## config.mk

```make
export PLATFORM = asap7
export DESIGN_NAME = pipe_hazard_ctrl
export DESIGN_NICKNAME = d
export VERILOG_FILES = /design/src/rtl/pipe_hazard_ctrl.sv
export SDC_FILE = /design/constraint.sdc
export NUM_CORES = 1
export LEC_CHECK = 0
export ABC_AREA = 1
export ABC_CLOCK_PERIOD_IN_PS = 290
export BUFFER_PORTS_ARGS = -buffer_cell BUFx2_ASAP7_75t_R
export CAP_MARGIN = 20
export CORE_ASPECT_RATIO = 0.8
export CORE_UTILIZATION = 40
export CORNER = BC
export CTS_CLUSTER_DIAMETER = 8
export DETAILED_ROUTE_END_ITERATION = 8
export PLACE_DENSITY_LB_ADDON = 0.12
export SLEW_MARGIN = 20
export SYNTH_ARGS = -nofsm -noshare
export SYNTH_HDL_FRONTEND = slang
export SYNTH_SLANG_ARGS = --single-unit
export TNS_END_PERCENT = 20
```

## constraint.sdc

```tcl
# times in ps, capacitances in fF
create_clock -name clock -period 290 [get_ports clock]
set_clock_uncertainty 10 [all_clocks]
set_input_delay 14.5 -clock clock [delete_from_list [all_inputs] [get_ports clock]]
set_output_delay 14.5 -clock clock [all_outputs]
set_load 1 [all_outputs]
```

## src/rtl/pipe_hazard_ctrl.sv

```systemverilog
// Stall/flush sequencer for the 5-stage pipeline: load-use bubbles, taken-branch flushes
// and a req/ack handshake with a variable-latency data memory that freezes every stage.
module pipe_hazard_ctrl #(
    parameter int unsigned MEM_TIMEOUT = 255,
    parameter int unsigned CNT_W       = 16
) (
    input  logic             clock,
    input  logic             reset_0,
    input  logic [4:0]       rs_id,
    input  logic [4:0]       rt_id,
    input  logic             use_rs_id,
    input  logic             use_rt_id,
    input  logic [4:0]       rw_ex,
    input  logic             wreg_ex,
    input  logic             rmem_ex,
    input  logic             rmem_me,
    input  logic             wmem_me,
    input  logic             taken_ex,
    input  logic             dmem_ack,
    input  logic             stat_clr,
    output logic             en_pc,
    output logic             en_ifid,
    output logic             en_idex,
    output logic             en_exme,
    output logic             en_mewb,
    output logic             flush_ifid,
    output logic             bubble_idex,
    output logic             dmem_req,
    output logic             mem_err,
    output logic [CNT_W-1:0] stall_cnt,
    output logic             busy
);

    localparam int unsigned WAIT_W = (MEM_TIMEOUT < 2) ? 1 : $clog2(MEM_TIMEOUT + 1);
    localparam logic [WAIT_W-1:0] WAIT_LIMIT = WAIT_W'(MEM_TIMEOUT);

    typedef enum logic [1:0] {
        StRun,
        StWait,
        StErr
    } state_e;

    state_e            state_q;
    logic [WAIT_W-1:0] wait_q;
    logic [CNT_W-1:0]  cnt_q;

    logic memop;
    logic rs_hit;
    logic rt_hit;
    logic lu;

    assign memop  = rmem_me | wmem_me;
    assign rs_hit = use_rs_id && (rs_id == rw_ex);
    assign rt_hit = use_rt_id && (rt_id == rw_ex);
    assign lu     = rmem_ex && wreg_ex && (rw_ex != 5'd0) && (rs_hit || rt_hit);

    // Enables for a cycle in which the pipeline advances; a taken branch overrides lu.
    logic adv_front;
    logic adv_bubble;

    assign adv_front  = taken_ex || !lu;
    assign adv_bubble = taken_ex || lu;

    always_comb begin
        en_pc       = 1'b0;
        en_ifid     = 1'b0;
        en_idex     = 1'b0;
        en_exme     = 1'b0;
        en_mewb     = 1'b0;
        flush_ifid  = 1'b0;
        bubble_idex = 1'b0;
        dmem_req    = 1'b0;
        mem_err     = 1'b0;
        busy        = 1'b0;
        if (reset_0) begin
            unique case (state_q)
                StRun: begin
                    dmem_req = memop;
                    if (!(memop && !dmem_ack)) begin
                        en_pc       = adv_front;
                        en_ifid     = adv_front;
                        en_idex     = 1'b1;
                        en_exme     = 1'b1;
                        en_mewb     = 1'b1;
                        flush_ifid  = taken_ex;
                        bubble_idex = adv_bubble;
                    end
                end
                StWait: begin
                    dmem_req = 1'b1;
                    busy     = 1'b1;
                    if (dmem_ack) begin
                        en_pc       = adv_front;
                        en_ifid     = adv_front;
                        en_idex     = 1'b1;
                        en_exme     = 1'b1;
                        en_mewb     = 1'b1;
                        flush_ifid  = taken_ex;
                        bubble_idex = adv_bubble;
                    end
                end
                StErr: begin
                    mem_err = 1'b1;
                end
                default: begin
                    mem_err = 1'b0;
                end
            endcase
        end
    end

    always_ff @(posedge clock or negedge reset_0) begin
        if (!reset_0) begin
            state_q <= StRun;
            wait_q  <= '0;
        end else begin
            unique case (state_q)
                StRun: begin
                    if (memop && !dmem_ack) begin
                        state_q <= StWait;
                        wait_q  <= WAIT_W'(1);
                    end
                end
                StWait: begin
                    // A late ack on the timeout cycle still completes the access.
                    if (dmem_ack) begin
                        state_q <= StRun;
                        wait_q  <= '0;
                    end else if (wait_q >= WAIT_LIMIT) begin
                        state_q <= StErr;
                    end else begin
                        wait_q <= wait_q + WAIT_W'(1);
                    end
                end
                StErr: begin
                    state_q <= StErr;
                end
                default: begin
                    state_q <= StRun;
                    wait_q  <= '0;
                end
            endcase
        end
    end

    always_ff @(posedge clock or negedge reset_0) begin
        if (!reset_0) begin
            cnt_q <= '0;
        end else if (stat_clr) begin
            cnt_q <= '0;
        end else if (!en_pc && (state_q != StErr) && (cnt_q != {CNT_W{1'b1}})) begin
            cnt_q <= cnt_q + CNT_W'(1);
        end
    end

    assign stall_cnt = cnt_q;

endmodule

```

==> reports/metrics.yaml <==
clock_tree:
  cts_resized: 0
  hold_buffers: 5
  cts_setup_buffers: 0
  cts_buffers: 3
  insertion_delay_ps: 38
  h-tree-depth: 1
  cts_root_buf: "BUFx2"
  path_clk_slew_ps: 34
  clock-sinks: 26
  clockBufferDepth: 2
  cts_tree: "built"
final_layout:
  drive_above_1_share: 0.3438
  diodes: 0
  regArea_um2: 9.856
  nNetsFinal: 344
  stdcell_count: 373
  multi_input_area_um2: 18.69
  area_growth_pct: 22.02
  n_fill_cell: 438
die:
  start_util: 0.4167
  io_pins: 52
  row_count: 28
  die_h_um: 9.847
  core-area_um2: 73.89
  dieArea_um2: 116.3
  die_w_um: 11.81
synthesis:
  synthFlopType: "DFFASRHQNx1"
  synthTopCellsByCount: "45 x NAND2x1, 33 x INVx1, 26 x DFFASRHQNx1, 24 x NOR2x1, 22 x AOI21x1"
  synthCells: 237
  yosys.area.top_type: "DFFASRHQNx1"
  async_flop_share: 1.000
  yosysSeqAreaShare: 0.3201
  synth_area_um2: 30.79
  yosys.cell_count.top_type: "NAND2x1"
  ys_ff_latch: 26
  avgSynthCellArea_um2: 0.1299
  synth_top_area_share: 0.3201
  ys_warn_count: 1
  synth_cell_type_count: 24
  synth_area_leaders: "DFFASRHQNx1 32%, NAND2x1 13%, AOI21x1 8.3%"
pwr:
  leakagePower_nw: 21.33
  power_frac_seq: 0.425
  power.internal_mw: 0.1317
  pwr-share-comb: 0.206
  p_sw_frac: 0.3298
  p_switching_mw: 0.06480
  total_power_mw: 0.1965
  power_frac_clock: 0.370
  ir_drop_uv: 1842
  power_density_nw_per_um2: 5230
timing:
  fin_tns_setup_ps: 0
  finalCriticalPeriod_ps: 252.5
  setup_viol: 0
  tightest_slew_ps: 73.45
  worst_slack_ps: 37.47
  fmax_ghz: 3.960
  final_max_slew_viol_count: 0
  fin_crit_sh: 0.8708
  rsz0062_at_grt: "no"
  hold_viol: 0
  timing.slew.headroom: 0.7705
global_routing:
  grt_pass1_vias: 2053
  grt.overflow.total: 0
  grt_use_total: 0.06123
  grt_pass1_wl_um: 929
  grt_max_degree: 28
place:
  portBuffers: 51
  hpwl_um: 452.3
  placed_cells: 364
  gp_congestion: 0.5365
  post-place-ws_ps: 40.98
route:
  routed_wl_um: 547
  first_iter_violations: 20
  viasPerCell: 5.700
  num_vias: 2126
  drcViolationCount: 0
  drt_first_pass_iters: 2
  wl_per_cell_um: 1.466
  ant_nets: 0
critical_path:
  crit_path_max_incr_delay_ps: 61
  cp.required_ps: 304
  critPathCaptureType: "flip-flop"
  arrival_ps: 266
  cp_max_fo: 11
  cpMostUsedCell: "NOR2x2"
  worstSetupPathType: "flip-flop to flip-flop"
  cpMaxStageDelayCell: "DFFASRHQNx1"
  cp_cell_sequence: "NOR2x2 > NAND2x2 > NOR2x2 > NAND3x2 > NOR2x2 > NAND2x2 > OAI21x1 > NOR2x2 > NAND2x1 > AOI21x1"
  worst_setup_path_start_kind: "flip-flop"
run_status:
  status: "completed"
min_path:
  hold_path.class: "input pin to flip-flop"
run:
  drv_cap: 0
==> routing by layer <==
layer | share of wire | wire length, um | vias to the layer above | track usage
M2 | 0.42 | 228 | 1132 | 0.1400
M1 | - | - | 864 | -
M3 | 0.45 | 247 | 96 | 0.1136
M7 | 0 | 0 | - | 0
M5 | 0.040 | 22 | 0 | 0.01642
M4 | 0.088 | 48 | 34 | 0.03075
M6 | 0 | 0 | 0 | 0
==> worst paths after layout <==
check	start	endpoint	slack, ps	cells after the start
hold / removal	stat_clr	stall_cnt[11]	1	3
setup / recovery	stall_cnt[0]	stall_cnt[10]	37	10
hold reg to reg	wait_q[3]	wait_q[3]	29	1
setup reg to reg	stall_cnt[0]	stall_cnt[10]	37	10
min in group asynchronous	reset_0	stall_cnt[6]	3	4
max in group asynchronous	reset_0	wait_q[6]	245	4
==> through the flow <==
step             util  hold WS, ps  instance area (um2)
6_report       0.5085        1.445                37.57
5_1_grt        0.5085        1.682                37.57
4_1_cts        0.5085       0.9180                37.57
3_5_place_dp   0.4982        28.11                36.81
3_3_place_gp   0.4982        28.03                36.81
2_1_floorplan       -       -12.40                31.89
==> area by class of cell <==
type | instances | area share
Sequential cell | 26 | 0.2623
Timing Repair Buffer | 57 | 0.1110
Tap cell | 56 | 0.04346
Clock buffer | 4 | 0.01048
Inverter | 37 | 0.04501
Multi-Input combinational cell | 167 | 0.4975
Tie cell | 26 | 0.03027
==> placed cells by master (no fill, tap or decap), drive strengths merged, types with 6 or more instances in the layout <==
cell type	instances
BUF	61
TIEHI	26
OA21	6
AOI21	22
DFFASRHQN	26
OAI21	8
XOR2	14
INV	37
AO21	7
NOR2	29
NAND2	50
XNOR2	6
AND2	7
==> registers in the layout (all words and copies together), names as in the netlist <==
signal,count
wait_q,8
stall_cnt,16
state_q,2
==> cells by family after synthesis <==
| group | after synthesis | share of synthesized area |
|---|---|---|
| compound gates | 47 | 0.1723 |
| flops | 26 | 0.3201 |
| simple gates | 100 | 0.3305 |
| xor+xnor | 20 | 0.1042 |
| buf+inv | 43 | 0.07150 |
| other cells | 1 | 0.001420 |
==> power by group through the flow <==
stage	registers, mW	clock network [mW]	logic [mW]
floorplan	0.0863	0	0.0248
global placement	0.0862	0	0.0389
finish	0.0834	0.0727	0.0404
CTS	0.0834	0.0747	0.0407
detailed placement	0.0862	0	0.0391
global route	0.0834	0.0769	0.0427
==> worst max-delay path, delay by kind of cell, from the launching register on <==
family | cells | cell delay, ps
DFF | 1 | 61
AOI/OAI and AO/OA | 2 | 25
and+or+nand+nor | 8 | 138
(Power assumes the default switching activity.)
